### config.mk
export PLATFORM = asap7
export DESIGN_NAME = tsp_path_tx
export DESIGN_NICKNAME = d
export VERILOG_FILES = /design/src/rtl/tsp_pkg.sv /design/src/rtl/manhattan_dist.sv /design/src/rtl/tsp_path_tx.sv
export SDC_FILE = /design/constraint.sdc
export NUM_CORES = 2
export LEC_CHECK = 0
export ABC_CLOCK_PERIOD_IN_PS = 5820
export BUFFER_PORTS_ARGS = -buffer_cell BUFx2_ASAP7_75t_R
export CORE_AREA = 3 3 46.3 46.5
export CORNER = TC
export DETAILED_ROUTE_END_ITERATION = 7
export DIE_AREA = 0 0 49.3 49.5
export HOLD_SLACK_MARGIN = 8.0
export PLACE_DENSITY = 0.73
export SLEW_MARGIN = 20
export SYNTH_ARGS = -nofsm -noshare
export SYNTH_HDL_FRONTEND = slang
export SYNTH_SLANG_ARGS = --single-unit
### constraint.sdc
# times in ps, capacitances in fF
create_clock -name clk -period 5820 [get_ports clk]
set_input_delay 1455 -clock clk [delete_from_list [all_inputs] [get_ports clk]]
set_output_delay 1455 -clock clk [all_outputs]
set_load 1 [all_outputs]
### src/rtl/tsp_pkg.sv
// Shared types and constants for the TSP solver path transmitter and its helpers.
package tsp_pkg;

    localparam int N_VERT    = 64;
    localparam int IDX_W     = $clog2(N_VERT);
    localparam int COORD_W   = 8;
    localparam logic [7:0] SYNC_BYTE = 8'hA5;
    localparam int FRAME_LEN = 1 + 3 * N_VERT + 4;

    typedef logic [COORD_W-1:0] coord_t;
    typedef logic [IDX_W-1:0]   idx_t;

    typedef enum logic [2:0] {
        ST_IDLE,
        ST_HEAD,
        ST_BODY,
        ST_LEN_HI,
        ST_LEN_LO,
        ST_STAT,
        ST_CSUM,
        ST_DONE
    } tx_state_e;

    function automatic logic [7:0] idx_byte(input idx_t idx);
        return {{(8 - IDX_W){1'b0}}, idx};
    endfunction

endpackage

### src/rtl/manhattan_dist.sv
// Combinational Manhattan distance between two 8-bit (x,y) points; 9-bit result.
module manhattan_dist (
    input  logic [7:0] x_a_i,
    input  logic [7:0] y_a_i,
    input  logic [7:0] x_b_i,
    input  logic [7:0] y_b_i,
    output logic [8:0] dist_o
);

    logic [7:0] dx;
    logic [7:0] dy;

    assign dx     = (x_a_i >= x_b_i) ? (x_a_i - x_b_i) : (x_b_i - x_a_i);
    assign dy     = (y_a_i >= y_b_i) ? (y_a_i - y_b_i) : (y_b_i - y_a_i);
    assign dist_o = {1'b0, dx} + {1'b0, dy};

endmodule

### src/rtl/tsp_path_tx.sv
// Streams a snapshot of the solver tour as a framed byte stream, while summing the
// closed-tour Manhattan length and checking that the snapshot is a permutation.
module tsp_path_tx
    import tsp_pkg::*;
(
    input  logic                        clk,
    input  logic                        rst,
    input  logic                        start,
    input  logic [COORD_W*N_VERT-1:0]   xs,
    input  logic [COORD_W*N_VERT-1:0]   ys,
    input  logic [IDX_W*N_VERT-1:0]     path,
    output logic [7:0]                  tx_data,
    output logic                        tx_valid,
    input  logic                        tx_ready,
    output logic                        busy,
    output logic                        done,
    output logic                        perm_ok,
    output logic [15:0]                 tour_len,
    output logic [2:0]                  dbg_state
);

    // Handshake: a byte moves when tx_valid && tx_ready at a rising clk edge.
    // tx_data/tx_valid are registers; they only change on a transfer, at start,
    // or on reset, so the offered byte is stable for the whole stall.

    tx_state_e                  state_q;
    logic [IDX_W*N_VERT-1:0]    snap_q;
    logic [N_VERT-1:0]          seen_q;
    logic                       dup_q;
    logic [15:0]                acc_q;
    logic [7:0]                 csum_q;
    idx_t                       k_q;
    logic [1:0]                 f_q;
    logic [7:0]                 tx_data_q;
    logic                       tx_valid_q;
    logic                       busy_q;
    logic                       done_q;
    logic                       perm_ok_q;
    logic [15:0]                tour_len_q;

    logic       xfer;
    idx_t       k_nxt;
    idx_t       cur_idx;
    idx_t       nxt_idx;
    coord_t     cur_x;
    coord_t     cur_y;
    coord_t     nxt_x;
    coord_t     nxt_y;
    logic [8:0] edge_d;
    logic [15:0] acc_d;
    logic [7:0] csum_d;

    assign xfer    = tx_valid_q && tx_ready;
    assign k_nxt   = k_q + 1'b1;
    assign cur_idx = snap_q[IDX_W*k_q +: IDX_W];
    assign nxt_idx = snap_q[IDX_W*k_nxt +: IDX_W];
    assign cur_x   = xs[COORD_W*cur_idx +: COORD_W];
    assign cur_y   = ys[COORD_W*cur_idx +: COORD_W];
    assign nxt_x   = xs[COORD_W*nxt_idx +: COORD_W];
    assign nxt_y   = ys[COORD_W*nxt_idx +: COORD_W];
    assign acc_d   = acc_q + {7'b0, edge_d};
    assign csum_d  = csum_q ^ tx_data_q;

    // k_nxt wraps 63 -> 0, so the last record closes the tour back to p_0.
    manhattan_dist u_dist (
        .x_a_i  (cur_x),
        .y_a_i  (cur_y),
        .x_b_i  (nxt_x),
        .y_b_i  (nxt_y),
        .dist_o (edge_d)
    );

    always_ff @(posedge clk or posedge rst) begin
        if (rst) begin
            state_q    <= ST_IDLE;
            snap_q     <= '0;
            seen_q     <= '0;
            dup_q      <= 1'b0;
            acc_q      <= '0;
            csum_q     <= '0;
            k_q        <= '0;
            f_q        <= '0;
            tx_data_q  <= '0;
            tx_valid_q <= 1'b0;
            busy_q     <= 1'b0;
            done_q     <= 1'b0;
            perm_ok_q  <= 1'b0;
            tour_len_q <= '0;
        end else begin
            done_q <= 1'b0;
            case (state_q)
                ST_IDLE: begin
                    if (start) begin
                        snap_q     <= path;
                        seen_q     <= '0;
                        dup_q      <= 1'b0;
                        acc_q      <= '0;
                        csum_q     <= '0;
                        k_q        <= '0;
                        f_q        <= '0;
                        tour_len_q <= '0;
                        perm_ok_q  <= 1'b0;
                        busy_q     <= 1'b1;
                        tx_valid_q <= 1'b1;
                        tx_data_q  <= SYNC_BYTE;
                        state_q    <= ST_HEAD;
                    end
                end
                ST_HEAD: begin
                    if (xfer) begin
                        csum_q    <= csum_d;
                        tx_data_q <= idx_byte(cur_idx);
                        state_q   <= ST_BODY;
                    end
                end
                ST_BODY: begin
                    if (xfer) begin
                        csum_q <= csum_d;
                        case (f_q)
                            2'd0: begin
                                if (seen_q[cur_idx]) begin
                                    dup_q <= 1'b1;
                                end
                                seen_q[cur_idx] <= 1'b1;
                                f_q             <= 2'd1;
                                tx_data_q       <= cur_x;
                            end
                            2'd1: begin
                                f_q       <= 2'd2;
                                tx_data_q <= cur_y;
                            end
                            default: begin
                                acc_q <= acc_d;
                                f_q   <= 2'd0;
                                k_q   <= k_nxt;
                                if (k_q == idx_t'(N_VERT - 1)) begin
                                    tour_len_q <= acc_d;
                                    tx_data_q  <= acc_d[15:8];
                                    state_q    <= ST_LEN_HI;
                                end else begin
                                    tx_data_q  <= idx_byte(nxt_idx);
                                end
                            end
                        endcase
                    end
                end
                ST_LEN_HI: begin
                    if (xfer) begin
                        csum_q    <= csum_d;
                        tx_data_q <= tour_len_q[7:0];
                        state_q   <= ST_LEN_LO;
                    end
                end
                ST_LEN_LO: begin
                    if (xfer) begin
                        csum_q    <= csum_d;
                        perm_ok_q <= ~dup_q;
                        tx_data_q <= {7'b0, ~dup_q};
                        state_q   <= ST_STAT;
                    end
                end
                ST_STAT: begin
                    // The checksum byte folds in the status byte being sent now.
                    if (xfer) begin
                        csum_q    <= csum_d;
                        tx_data_q <= csum_d;
                        state_q   <= ST_CSUM;
                    end
                end
                ST_CSUM: begin
                    if (xfer) begin
                        tx_valid_q <= 1'b0;
                        tx_data_q  <= '0;
                        busy_q     <= 1'b0;
                        done_q     <= 1'b1;
                        state_q    <= ST_DONE;
                    end
                end
                ST_DONE: begin
                    state_q <= ST_IDLE;
                end
                default: begin
                    state_q <= ST_IDLE;
                end
            endcase
        end
    end

    assign tx_data   = tx_data_q;
    assign tx_valid  = tx_valid_q;
    assign busy      = busy_q;
    assign done      = done_q;
    assign perm_ok   = perm_ok_q;
    assign tour_len  = tour_len_q;
    assign dbg_state = state_q;

endmodule

### asap7_excerpts/config.mk
# Some lines of asap7/config.mk
# The design's config.mk overrides what is set with ?=.
export DONT_USE_CELLS          = *x1p*_ASAP7* *xp*_ASAP7*
export DONT_USE_CELLS          += SDF* ICG*
export IO_PLACER_H             ?= M4
export IO_PLACER_V             ?= M5
export MIN_ROUTING_LAYER       ?= M2
export MIN_CLK_ROUTING_LAYER   ?= M4
export MAX_ROUTING_LAYER       ?= M7
### asap7_excerpts/tech.lef
# Some lines of asap7/lef/asap7_tech_1x_201209.lef
LAYER M1
  TYPE ROUTING ;
  DIRECTION VERTICAL ;
  PITCH 0.036 ;
  WIDTH 0.018 ;
END M1
LAYER M2
  TYPE ROUTING ;
  DIRECTION HORIZONTAL ;
  WIDTH 0.018 ;
  PITCH 0.045 0.036 ;
END M2
LAYER M3
  TYPE ROUTING ;
  DIRECTION VERTICAL ;
  PITCH 0.036 ;
  WIDTH 0.018 ;
END M3
LAYER M4
  TYPE ROUTING ;
  DIRECTION HORIZONTAL ;
  PITCH 0.048 ;
  WIDTH 0.024 ;
END M4
LAYER M5
  TYPE ROUTING ;
  DIRECTION VERTICAL ;
  PITCH 0.048 ;
  WIDTH 0.024 ;
END M5
LAYER M6
  TYPE ROUTING ;
  DIRECTION HORIZONTAL ;
  PITCH 0.064 ;
  WIDTH 0.032 ;
END M6
LAYER M7
  TYPE ROUTING ;
  DIRECTION VERTICAL ;
  PITCH 0.064 ;
  WIDTH 0.032 ;
  TYPE ROUTING ;
  DIRECTION VERTICAL ;
END M7
# Some lines of asap7/lef/asap7sc7p5t_28_R_1x_220121a.lef
SITE asap7sc7p5t
  CLASS CORE ;
  SIZE 0.054 BY 0.270 ;
END asap7sc7p5t
### asap7_excerpts/setRC.tcl
# Some lines of asap7/setRC.tcl
# kohm/um and fF/um, for estimates until the routed wires are extracted.
set_layer_rc -layer M2 -resistance 4.62311E-02 -capacitance 1.84542E-01
set_layer_rc -layer M3 -resistance 3.63251E-02 -capacitance 1.53955E-01
set_layer_rc -layer M4 -resistance 2.03083E-02 -capacitance 1.89434E-01
set_layer_rc -layer M5 -resistance 1.93005E-02 -capacitance 1.71593E-01
set_layer_rc -layer M6 -resistance 1.18619E-02 -capacitance 1.76146E-01
set_layer_rc -layer M7 -resistance 1.25311E-02 -capacitance 1.47030E-01
set_wire_rc -signal -resistance 3.23151E-02 -capacitance 1.73323E-01
set_wire_rc -clock -resistance 5.13971E-02 -capacitance 1.44549E-01
### asap7_excerpts/cells.lib
/* Excerpt of the cell library that the flow read, with its values unchanged. Cells: for some kinds
   of gate, the type with the most instances after synthesis. It also covers part of the worst setup
   path after synthesis. Some of that path's arcs have their delay table, in full. Where several
   tables fit an arc's edges, the slowest sets its delay; tables that set no delay on this path are
   left out. The other tables are samples, cut to their first index points. All files have the units
   and conditions of the first. Everything else is left out. */
/* asap7/lib/NLDM/asap7sc7p5t_AO_RVT_TT_nldm_211120.lib.gz */
library (asap7sc7p5t_AO_RVT_TT_nldm_211120) {
  delay_model : table_lookup;
  capacitive_load_unit (1,ff);
  leakage_power_unit : "1pW";
  time_unit : "1ps";
  voltage_unit : "1V";
  nom_temperature : 25;
  nom_voltage : 0.7;
  operating_conditions (PVT_0P7V_25C) {
    process : 1;
    temperature : 25;
    voltage : 0.7;
  }
  lu_table_template (delay_template_7x7_x1) {
    variable_1 : input_net_transition;
    variable_2 : total_output_net_capacitance;
  }
  cell (AO221x1_ASAP7_75t_R) {
    area : 0.1458;
    pin (Y) {
      direction : output;
      function : "(A1 * A2) + (B1 * B2) + (C)";
      timing () {
        related_pin : "C";
        timing_sense : positive_unate;
        timing_type : combinational;
        when : "(A1 * !A2 * B1 * !B2)";
        cell_fall (delay_template_7x7_x1) {
          index_1 ("5, 10, 20, 40, 80, 160, 320");
          index_2 ("0.72, 1.44, 2.88, 5.76, 11.52, 23.04, 46.08");
          values ( \
            "29.3357, 32.9187, 38.8571, 49.1869, 68.3254, 105.827, 180.539", \
            "30.5744, 34.1732, 40.1273, 50.4464, 69.597, 107.093, 181.801", \
            "33.0316, 36.6469, 42.5917, 52.9165, 72.0667, 109.566, 184.281", \
            "37.7708, 41.3825, 47.3508, 57.5929, 76.772, 114.264, 188.982", \
            "45.1711, 48.9458, 55.1423, 65.6682, 84.9871, 122.51, 197.221", \
            "55.6067, 59.6719, 66.0975, 76.8383, 96.315, 134.085, 208.878", \
            "70.2011, 74.6807, 81.5841, 92.6948, 112.337, 150.068, 225.149" \
          );
        }
      }
    }
    pin (A1) {
      direction : input;
      capacitance : 0.47191;
    }
    pin (A2) {
      direction : input;
      capacitance : 0.437606;
    }
    pin (B1) {
      direction : input;
      capacitance : 0.517836;
    }
    pin (B2) {
      direction : input;
      capacitance : 0.484954;
    }
    pin (C) {
      direction : input;
      capacitance : 0.481658;
    }
  }
}
/* asap7/lib/NLDM/asap7sc7p5t_INVBUF_RVT_TT_nldm_220122.lib.gz */
library (asap7sc7p5t_INVBUF_RVT_TT_nldm_211120) {
  cell (BUFx2_ASAP7_75t_R) {
    area : 0.0729;
    leakage_power () {
      value : 136.426;
    }
    pin (Y) {
      direction : output;
      function : "A";
    }
    pin (A) {
      direction : input;
      capacitance : 0.534279;
    }
  }
  cell (INVx1_ASAP7_75t_R) {
    area : 0.04374;
    leakage_power () {
      value : 51.1588;
    }
    pin (Y) {
      direction : output;
      function : "!A";
    }
    pin (A) {
      direction : input;
      capacitance : 0.619928;
    }
  }
}
/* asap7/lib/NLDM/asap7sc7p5t_OA_RVT_TT_nldm_211120.lib.gz */
library (asap7sc7p5t_OA_RVT_TT_nldm_211120) {
  cell (OA211x2_ASAP7_75t_R) {
    area : 0.11664;
    leakage_power () {
      value : 158.446;
    }
    pin (Y) {
      direction : output;
      function : "(A1 * B * C) + (A2 * B * C)";
    }
    pin (A1) {
      direction : input;
      capacitance : 0.488092;
    }
    pin (A2) {
      direction : input;
      capacitance : 0.516908;
    }
    pin (B) {
      direction : input;
      capacitance : 0.393812;
    }
    pin (C) {
      direction : input;
      capacitance : 0.404454;
    }
  }
}
/* asap7/lib/NLDM/asap7sc7p5t_SEQ_RVT_TT_nldm_220123.lib */
library (asap7sc7p5t_SEQ_RVT_TT_nldm_220123) {
  power_lut_template (passive_power_template_7x1) {
    variable_1 : input_transition_time;
  }
  cell (DFFASRHQNx1_ASAP7_75t_R) {
    area : 0.37908;
    leakage_power () {
      value : 288.555;
    }
    pin (QN) {
      direction : output;
      function : "IQN";
    }
    pin (CLK) {
      direction : input;
      capacitance : 0.462899;
      internal_power () {
        when : "(!D * !RESETN * !SETN * !QN)";
        rise_power (passive_power_template_7x1) {
          index_1 ("5, 10, 20");
          values ( \
            "0.267014, 0.264108, 0.259228" \
          );
        }
      }
    }
    pin (D) {
      direction : input;
      capacitance : 0.561679;
    }
    pin (RESETN) {
      direction : input;
      capacitance : 0.73979;
    }
    pin (SETN) {
      direction : input;
      capacitance : 1.07945;
    }
    ff (IQN,IQNN) {
      clear : "!SETN";
      clocked_on : "CLK";
      next_state : "!D";
      preset : "!RESETN";
    }
  }
}
/* asap7/lib/NLDM/asap7sc7p5t_SIMPLE_RVT_TT_nldm_211120.lib.gz */
library (asap7sc7p5t_SIMPLE_RVT_TT_nldm_211120) {
  lu_table_template (delay_template_7x7_x1) {
    variable_1 : input_net_transition;
    variable_2 : total_output_net_capacitance;
  }
  cell (NAND2x1_ASAP7_75t_R) {
    area : 0.08748;
    leakage_power () {
      value : 91.2355;
    }
    pin (Y) {
      direction : output;
      function : "(!A) + (!B)";
      timing () {
        related_pin : "A";
        timing_sense : negative_unate;
        timing_type : combinational;
        cell_fall (delay_template_7x7_x1) {
          index_1 ("5, 10, 20, 40, 80, 160, 320");
          index_2 ("0.72, 1.44, 2.88, 5.76, 11.52, 23.04, 46.08");
          values ( \
            "7.47976, 9.5856, 13.7298, 21.9732, 38.4309, 71.3278, 137.124", \
            "8.81233, 10.9406, 15.108, 23.3538, 39.8414, 72.7334, 138.525", \
            "10.6367, 13.1409, 17.5877, 25.8649, 42.3261, 75.2554, 141.041", \
            "13.2224, 16.3091, 21.5071, 30.6774, 47.2905, 80.2345, 145.816", \
            "16.2852, 20.5129, 27.1652, 38.1793, 56.6533, 89.7456, 155.222", \
            "19.0939, 25.0875, 34.4201, 48.9438, 71.4605, 108.493, 174.931", \
            "19.7212, 28.5903, 42.0332, 62.3251, 92.2146, 137.981, 212.166" \
          );
        }
      }
    }
    pin (A) {
      direction : input;
      capacitance : 0.990183;
    }
    pin (B) {
      direction : input;
      capacitance : 0.990331;
    }
  }
  cell (OR2x2_ASAP7_75t_R) {
    area : 0.08748;
    pin (Y) {
      direction : output;
      function : "(A) + (B)";
      timing () {
        related_pin : "B";
        timing_sense : positive_unate;
        timing_type : combinational;
        cell_fall (delay_template_7x7_x1) {
          index_1 ("5, 10, 20, 40, 80, 160, 320");
          index_2 ("1.44, 2.88, 5.76, 11.52, 23.04, 46.08, 92.16");
          values ( \
            "22.7402, 26.1801, 31.8515, 41.8772, 60.9155, 98.477, 173.418", \
            "24.0987, 27.5225, 33.2169, 43.2571, 62.3079, 99.8879, 174.817", \
            "27.3217, 30.7461, 36.4453, 46.491, 65.5452, 103.114, 178.033", \
            "33.2661, 36.7419, 42.4701, 52.54, 71.5134, 109.112, 184.046", \
            "41.655, 45.286, 51.1951, 61.4608, 80.6826, 118.15, 193.069", \
            "53.1033, 57.0376, 63.2255, 73.6393, 92.5639, 130.781, 205.428", \
            "68.0405, 72.4828, 79.3239, 90.0236, 109.318, 146.76, 221.716" \
          );
        }
      }
    }
    pin (A) {
      direction : input;
      capacitance : 0.506717;
    }
    pin (B) {
      direction : input;
      capacitance : 0.520764;
    }
  }
}
After elaboration in Yosys (flattened, before gate mapping). Index checks and enable logic that the tools add are counted.

Output and inout bits: 31. Input port bits: 1412. Register bits after elaboration: 511.

Reduce and logical (&&, ||, !) cells: 22. Multiply operators: 2. Shift operators: 6. Add/sub/neg operators: 7. Bitwise logic cells: 3. Eq/ne operators: 21. Mux-type cells: 60. Order comparisons: 4.

Operators with widths (number): $shiftx 512x10->8 (4); $shiftx 384x10->6 (2); $mux 64 (3); $pmux 64 s2 (1); $mux 16 (6); $mux 8 (11); $or 64x64->64 (1); $pmux 16 s2 (2); $pmux 8 s7 (1); $pmux 8 s2 (2); $sub 8x8->8 (4); $mux 3 (9); $pmux 3 s8 (1); $ne 2x2->1 const B (11); $mux 6 (3); $add 16x9->16 (1); $ge 8x8->1 (2); $mul 2x6->8 const A (2); $eq 3x3->1 const B (4); $pmux 6 s2 (1); $reduce_and 3->1 (4); $mux 1 (11); $reduce_and 5->1 (2); $add 8x8->9 (1); other kinds (26) (36).

Longest topological paths before layout.
Word-level depth: 12. Gate-level depth with buffers: 46. Depth with buffers taken out: 38.

Modules after synthesis. Synthesis repeated with hierarchy kept, for this count alone.

Cell total of the unflattened synthesis: 6512. Area total of the unflattened synthesis: 809.175 um^2.

By module, submodules not included: tsp_path_tx (area an instance 776.910 um^2, instances 1, seq. area each 193.710 um^2, cells each 6236); manhattan_dist (area an instance 32.266 um^2, instances 1, seq. area each 0.000 um^2, cells each 276).

Least setup slack after synthesis. No wires, ideal clock.

Kind: input to register. From: in ys[481]. To: reg tx_data_q[6] (netlist: tx_data[6]). Slack: 3373.7 ps. Cell stages on the path: 34. Arrival time: 2427.5 ps. Cell sequence: INVx1 > AO221x1 > OA211x2 > OR3x1 > OA211x2 > OR3x1 > NAND3x1 > NAND2x1 > INVx1 > FAx1 > AO31x2 > AO32x1 > AND4x1 > OA221x2 > NOR2x1 > AO21x1 > XNOR2x2 > FAx1 > INVx1 > FAx1 > MAJx2 > MAJx2 > MAJx2 > MAJx2 > MAJx2 > MAJx2 > OR5x1 > OR2x2 > XOR2x2 > AND2x2 > AO32x1 > INVx1 > AO32x1 > INVx1.

Longest elaborated chain between the ends: 9.

RTL lines: start, declared (RTL line tsp_path_tx.sv:10) `input logic [COORD_W*N_VERT-1:0] ys,`; $shiftx 512x10->8, on equally long branches (RTL line tsp_path_tx.sv:60, tsp_path_tx.sv:58); $sub 8x8->8 or $ge 8x8->1 (tied branches) (RTL line manhattan_dist.sv:14) `assign dy = (y_a_i >= y_b_i) ? (y_a_i - y_b_i) : (y_b_i - y_a_i);`; $mux 8 * (RTL line manhattan_dist.sv:14); $add 8x8->9 * (RTL line manhattan_dist.sv:15) `assign dist_o = {1'b0, dx} + {1'b0, dy};`; $add 16x9->16 * (RTL line tsp_path_tx.sv:61) `assign acc_d = acc_q + {7'b0, edge_d};`; $mux 8 * (RTL line tsp_path_tx.sv:136) `if (k_q == idx_t'(N_VERT - 1)) begin`; $pmux 8 s2 * (RTL line tsp_path_tx.sv:119) `case (f_q)`; $mux 8 * (RTL line tsp_path_tx.sv:117) `if (xfer) begin`; $pmux 8 s7 * (RTL line tsp_path_tx.sv:91) `case (state_q)`; end signal, assigned (RTL line tsp_path_tx.sv:126) `tx_data_q <= cur_x;`; end signal, assigned (RTL line tsp_path_tx.sv:138) `tx_data_q <= acc_d[15:8];`; end signal, assigned (RTL line tsp_path_tx.sv:141) `tx_data_q <= idx_byte(nxt_idx);`; end, declared (RTL line tsp_path_tx.sv:34) `logic [7:0] tx_data_q;`.

Every way passes the cells marked *; elsewhere a longest branch is shown, timed or not. The select of a mux whose other input is x is not followed. A chain may end at the register's enable or synchronous reset.

Worst setup path after layout.
From: in ys[225]. To: reg tx_data_q[6] (netlist: tx_data[6]).

The elaborated chain is that of the path after synthesis.

The excerpt's cells in the synthesized netlist.
Cells by type: INVx1 (number 948, area 41.466 um^2); BUFx2 (number 705, area 51.394 um^2); OA211x2 (number 698, area 81.415 um^2); NAND2x1 (number 574, area 50.214 um^2); DFFASRHQNx1 (number 511, area 193.710 um^2); AO221x1 (number 384, area 55.987 um^2); OR2x2 (number 309, area 27.031 um^2); types not in the excerpt (43) (number 2987, area 327.613 um^2); total (number 7116, area 828.829 um^2).

Worst setup path after synthesis, arc by arc. No wires, ideal clock.

Kind: input to register. Input arrival: 1455.0 ps.

Arcs: INVx1 (timing arc A->Y, transitions rise->fall, slew at the input 0.0 ps, fanout 1, load 0.48 fF, cell delay 3.5 ps); AO221x1 (timing arc C->Y, transitions fall->fall, slew at the input 4.2 ps, fanout 1, load 0.39 fF, cell delay 27.5 ps); OA211x2 (timing arc B->Y, transitions fall->fall, slew at the input 10.0 ps, fanout 1, load 0.55 fF, cell delay 34.3 ps); OR3x1 (timing arc C->Y, transitions fall->fall, slew at the input 12.5 ps, fanout 1, load 0.39 fF, cell delay 27.9 ps); OA211x2 (timing arc B->Y, transitions fall->fall, slew at the input 9.9 ps, fanout 1, load 0.55 fF, cell delay 34.3 ps); OR3x1 (timing arc C->Y, transitions fall->fall, slew at the input 12.5 ps, fanout 1, load 1.15 fF, cell delay 31.8 ps); NAND3x1 (timing arc C->Y, transitions fall->rise, slew at the input 15.4 ps, fanout 3, load 2.10 fF, cell delay 23.7 ps); NAND2x1 (timing arc A->Y, transitions rise->fall, slew at the input 31.7 ps, fanout 3, load 3.74 fF, cell delay 22.5 ps); INVx1 (timing arc A->Y, transitions fall->rise, slew at the input 28.5 ps, fanout 1, load 2.00 fF, cell delay 20.1 ps); FAx1 (timing arc B->CON, transitions rise->fall, slew at the input 24.4 ps, fanout 2, load 1.48 fF, cell delay 26.4 ps); AO31x2 (timing arc B->Y, transitions fall->fall, slew at the input 33.9 ps, fanout 1, load 0.40 fF, cell delay 26.1 ps); AO32x1 (timing arc B2->Y, transitions fall->fall, slew at the input 6.5 ps, fanout 2, load 1.01 fF, cell delay 30.5 ps); (+11 left out); MAJx2 (timing arc C->Y, transitions fall->fall, slew at the input 15.1 ps, fanout 1, load 0.96 fF, cell delay 29.0 ps); MAJx2 (timing arc C->Y, transitions fall->fall, slew at the input 11.8 ps, fanout 2, load 1.93 fF, cell delay 30.4 ps); MAJx2 (timing arc C->Y, transitions fall->fall, slew at the input 14.5 ps, fanout 1, load 0.96 fF, cell delay 28.8 ps); MAJx2 (timing arc C->Y, transitions fall->fall, slew at the input 10.7 ps, fanout 5, load 3.51 fF, cell delay 33.7 ps); OR5x1 (timing arc E->Y, transitions fall->fall, slew at the input 19.5 ps, fanout 2, load 1.36 fF, cell delay 52.3 ps); OR2x2 (timing arc B->Y, transitions fall->fall, slew at the input 21.1 ps, fanout 2, load 1.98 fF, cell delay 28.9 ps); XOR2x2 (timing arc B->Y, transitions fall->rise, slew at the input 13.2 ps, fanout 2, load 1.08 fF, cell delay 34.4 ps); AND2x2 (timing arc B->Y, transitions rise->rise, slew at the input 11.6 ps, fanout 2, load 0.99 fF, cell delay 20.4 ps); AO32x1 (timing arc A2->Y, transitions rise->rise, slew at the input 10.3 ps, fanout 1, load 0.62 fF, cell delay 23.3 ps); INVx1 (timing arc A->Y, transitions rise->fall, slew at the input 13.5 ps, fanout 1, load 0.41 fF, cell delay 7.4 ps); AO32x1 (timing arc A2->Y, transitions fall->fall, slew at the input 6.9 ps, fanout 1, load 0.62 fF, cell delay 27.9 ps); INVx1 (timing arc A->Y, transitions fall->rise, slew at the input 11.6 ps, fanout 1, load 0.56 fF, cell delay 8.5 ps).

Arrival time: 2427.5 ps. Required time: 5801.2 ps. Slack: 3373.7 ps.

==> flow_summary.json <==
{
  "pwr-share-comb_pct": 26.4,
  "grt_pass1_vias": 71900,
  "totalWireLength_um": 43800,
  "clk_path_buf_depth": 3,
  "cp_slowest_cell": "FAx1",
  "cts_resized": 0,
  "cts_tree": "built",
  "endpoint_kind": "flip-flop",
  "final_common_cell": "BUFx2",
  "grt.total_usage_pct": 20.0,
  "cp.arrival_ps": 2546,
  "yosys_warnings": 1,
  "grt_pass1_wl_um": 56600,
  "final_cell_mix": "BUFx2, INVx1, OA211x2, NAND2x1, OA21x2",
  "critPathCapture": "tx_data[6]$_DFFE_PP0P_",
  "gp_congestion": 0.675,
  "pre_cts_ws_ps": 3274,
  "die_h_um": 49.5,
  "post-route-period-util_pct": 42.4,
  "vias": 88300,
  "clock_sinks": 511,
  "fin_area_um2": 949,
  "hold_class": "flip-flop to flip-flop",
  "cts_buffers": 29,
  "cp-start-kind": "primary input",
  "cts_hold_buffers": 0,
  "die_area_mm2": 0.00244,
  "drc": 0,
  "fin_skew_ps": 14.3,
  "critPathMaxStageDelay_ps": 60,
  "rr_worst_depth": 43,
  "grt_max_degree": 152,
  "wire_per_inst_um": 4.92,
  "power_frac_clock_pct": 43.9,
  "setup_violations": 0,
  "slew_viol_final": 0,
  "r2r-start": "k_q[1]$_DFFE_PP0P_",
  "netlist_area_um2": 829,
  "portBuffers": 1442,
  "reg2reg_to": "tx_data[6]$_DFFE_PP0P_",
  "die_w_um": 49.3,
  "synthFlopType": "DFFASRHQNx1",
  "synth-seq-cells": 511,
  "sw_frac_of_total_pct": 30.6,
  "postSynthAreaPerCell_um2": 0.116,
  "drt-pass1-iter-count": 6,
  "crit_start": "ys[225]",
  "ys_types": 50,
  "criticalPathCategory": "primary input to flip-flop",
  "grt_setup_unrepaired": "false",
  "peakVddDrop_mv": 0.337,
  "drt-vias-per-instance": 9.91,
  "io_pins": 1443,
  "finalCriticalPeriod_ps": 2470,
  "max_freq_ghz": 0.405,
  "core_area_mm2": 0.00187,
  "cts-root-buf": "BUFx16f",
  "intPower_w": 0.000151,
  "p_seq_share_pct": 29.7,
  "ys_seq_area_share_pct": 23.4,
  "tns_ps": 0,
  "grt-ovfl-total": 0,
  "placed_area_um2": 924,
  "relSlewSlack_pct": 2.48,
  "cts_max_level": 1,
  "p_sw_w": 0.0000673,
  "r2r_slack_ps": 3839,
  "antenna_cells": 0,
  "async_flop_share_pct": 100,
  "power_leakage_nw": 907,
  "hpwlAfterDp_um": 33200,
  "clock_latency_ps": 101,
  "layout.nets": 9912,
  "area_growth_pct": 14.5,
  "max-cap-violations": 0,
  "first_iter_violations": 3702,
  "cellPowerDensity_mw_per_mm2": 231,
  "critPathMaxFanout": 7,
  "rows": 160,
  "layout_setup_ws_ps": 3350,
  "clk_pin_slew_ps": 16,
  "worstMarginPinSlew_ps": 312,
  "hold_viol_final": 0,
  "cp_data_required_time_ps": 5895,
  "crit_top_cell": "MAJx2",
  "drive_gt1_share_pct": 46.7,
  "synthCells": 7116,
  "ant_nets": 0,
  "start_util_pct": 44.4,
  "status": "complete, no violations",
  "cts_setup_buffers": 0
}
## layout make-up
class | instances | area, um^2
Timing Repair Buffer | 1588 | 127
Tie cell | 511 | 22.4
Inverter | 949 | 41.6
Sequential cell | 511 | 194
Fill cell | 9900 | 919
Tap cell | 401 | 11.7
Clock inverter | 8 | 1.11
Multi-Input combinational cell | 4898 | 537
Clock buffer | 46 | 14.7
## critical path, delay by kind of cell
kind / cells / cell delay (ps)
adder cells (fa/ha/maj): 9 / 322
AO/OA/AOI/OAI: 9 / 297
buffers and inverters: 6 / 87
AND/OR/NAND/NOR: 9 / 304
XOR/XNOR: 2 / 72
## Yosys cell counts (5+ instances only)
cell type / n / area (um^2)
AND2x2: 444 / 38.8
AND3x1: 90 / 7.87
AND4x1: 29 / 2.96
AND5x1: 29 / 3.38
AO211x2: 17 / 3.97
AO21x1: 437 / 38.2
AO221x1: 384 / 56.0
AO222x2: 124 / 21.7
AO22x1: 12 / 1.57
AO31x2: 37 / 8.63
AO32x1: 227 / 26.5
AOI211x1: 29 / 5.07
AOI21x1: 65 / 7.58
AOI221x1: 18 / 3.67
AOI22x1: 33 / 4.81
BUFx2: 705 / 51.4
BUFx3: 40 / 3.50
BUFx4f: 5 / 0.583
BUFx6f: 6 / 0.875
DFFASRHQNx1: 511 / 194
FAx1: 12 / 2.45
INVx1: 948 / 41.5
MAJx2: 19 / 2.49
NAND2x1: 574 / 50.2
NAND3x1: 10 / 1.60
NOR2x1: 80 / 7.00
NOR3x1: 10 / 1.60
OA211x2: 698 / 81.4
OA21x2: 520 / 53.1
OA221x2: 5 / 1.17
OA222x2: 20 / 3.50
OA22x2: 12 / 1.75
OA31x2: 28 / 6.12
OA33x2: 38 / 5.54
OAI21x1: 114 / 13.3
OAI22x1: 16 / 2.33
OR2x2: 309 / 27.0
OR3x1: 322 / 28.2
OR4x1: 52 / 5.31
OR5x1: 30 / 3.50
XNOR2x2: 40 / 6.42
XOR2x2: 7 / 1.12
## through the flow
step	utilization (%)	hold slack, ps	power [W]	instances
2_1_floorplan	-	55.5	0.0000999	7626
3_3_place_gp	49.5	57.5	0.000123	8834
3_5_place_dp	49.5	58.0	0.000123	8834
4_1_cts	50.3	57.7	0.000217	8888
5_1_grt	50.8	59.1	0.000223	8912
6_report	50.8	57.4	0.000220	8912
## cells by family (layout without fill, tap and decap cells)
kind of cell,Yosys count,after routing,synth area share [%]
AOI/OAI and AO/OA,2836,2836,41.8
and+or+nand+nor,1981,1981,21.4
buffers and inverters,1706,2591,11.8
DFF,511,511,23.4
xor gates and xnor gates,50,50,0.973
adders and majority gates,31,31,0.596
other,1,511,0.00528
## worst min-delay path by stage
stage	start	end	slack, ps	cells past startpoint
6_report	seen_q[49]$_DFFE_PP0P_	seen_q[49]$_DFFE_PP0P_	57	1
5_1_grt	seen_q[40]$_DFFE_PP0P_	seen_q[40]$_DFFE_PP0P_	59	1
4_1_cts	seen_q[49]$_DFFE_PP0P_	seen_q[49]$_DFFE_PP0P_	58	1
3_5_place_dp	seen_q[49]$_DFFE_PP0P_	seen_q[49]$_DFFE_PP0P_	58	1
3_3_place_gp	seen_q[49]$_DFFE_PP0P_	seen_q[49]$_DFFE_PP0P_	57	1
2_1_floorplan	dup_q$_DFFE_PP0P_	dup_q$_DFFE_PP0P_	55	1
## flip-flops by register name (all words and copies together), names as in the netlist
name	flops
dbg_state	3
snap_q	384
k_q	6
dup_q	1
tx_data	8
perm_ok	1
f_q	2
busy	1
seen_q	64
csum_q	8
tour_len	16
acc_q	16
done	1
## power by group through the flow
| stage | clock network, W | logic, W | registers [W] |
|---|---|---|---|
| 2_1_floorplan | 0 | 0.0000318 | 0.0000681 |
| 3_3_place_gp | 0 | 0.0000558 | 0.0000670 |
| 3_5_place_dp | 0 | 0.0000563 | 0.0000670 |
| 4_1_cts | 0.0000955 | 0.0000565 | 0.0000653 |
| 5_1_grt | 0.0000987 | 0.0000596 | 0.0000651 |
| 6_report | 0.0000965 | 0.0000580 | 0.0000652 |
## routing by layer
metal	vias to the layer above	routed length (um)	GRT usage, %
M4	2320	10500	16.0
M7	-	58	0.213
M3	12300	17600	34.7
M5	210	4800	12.1
M6	22	277	0.795
M1	28200	-	-
M2	45300	10700	36.8
Power figures use the tool's default switching activity.
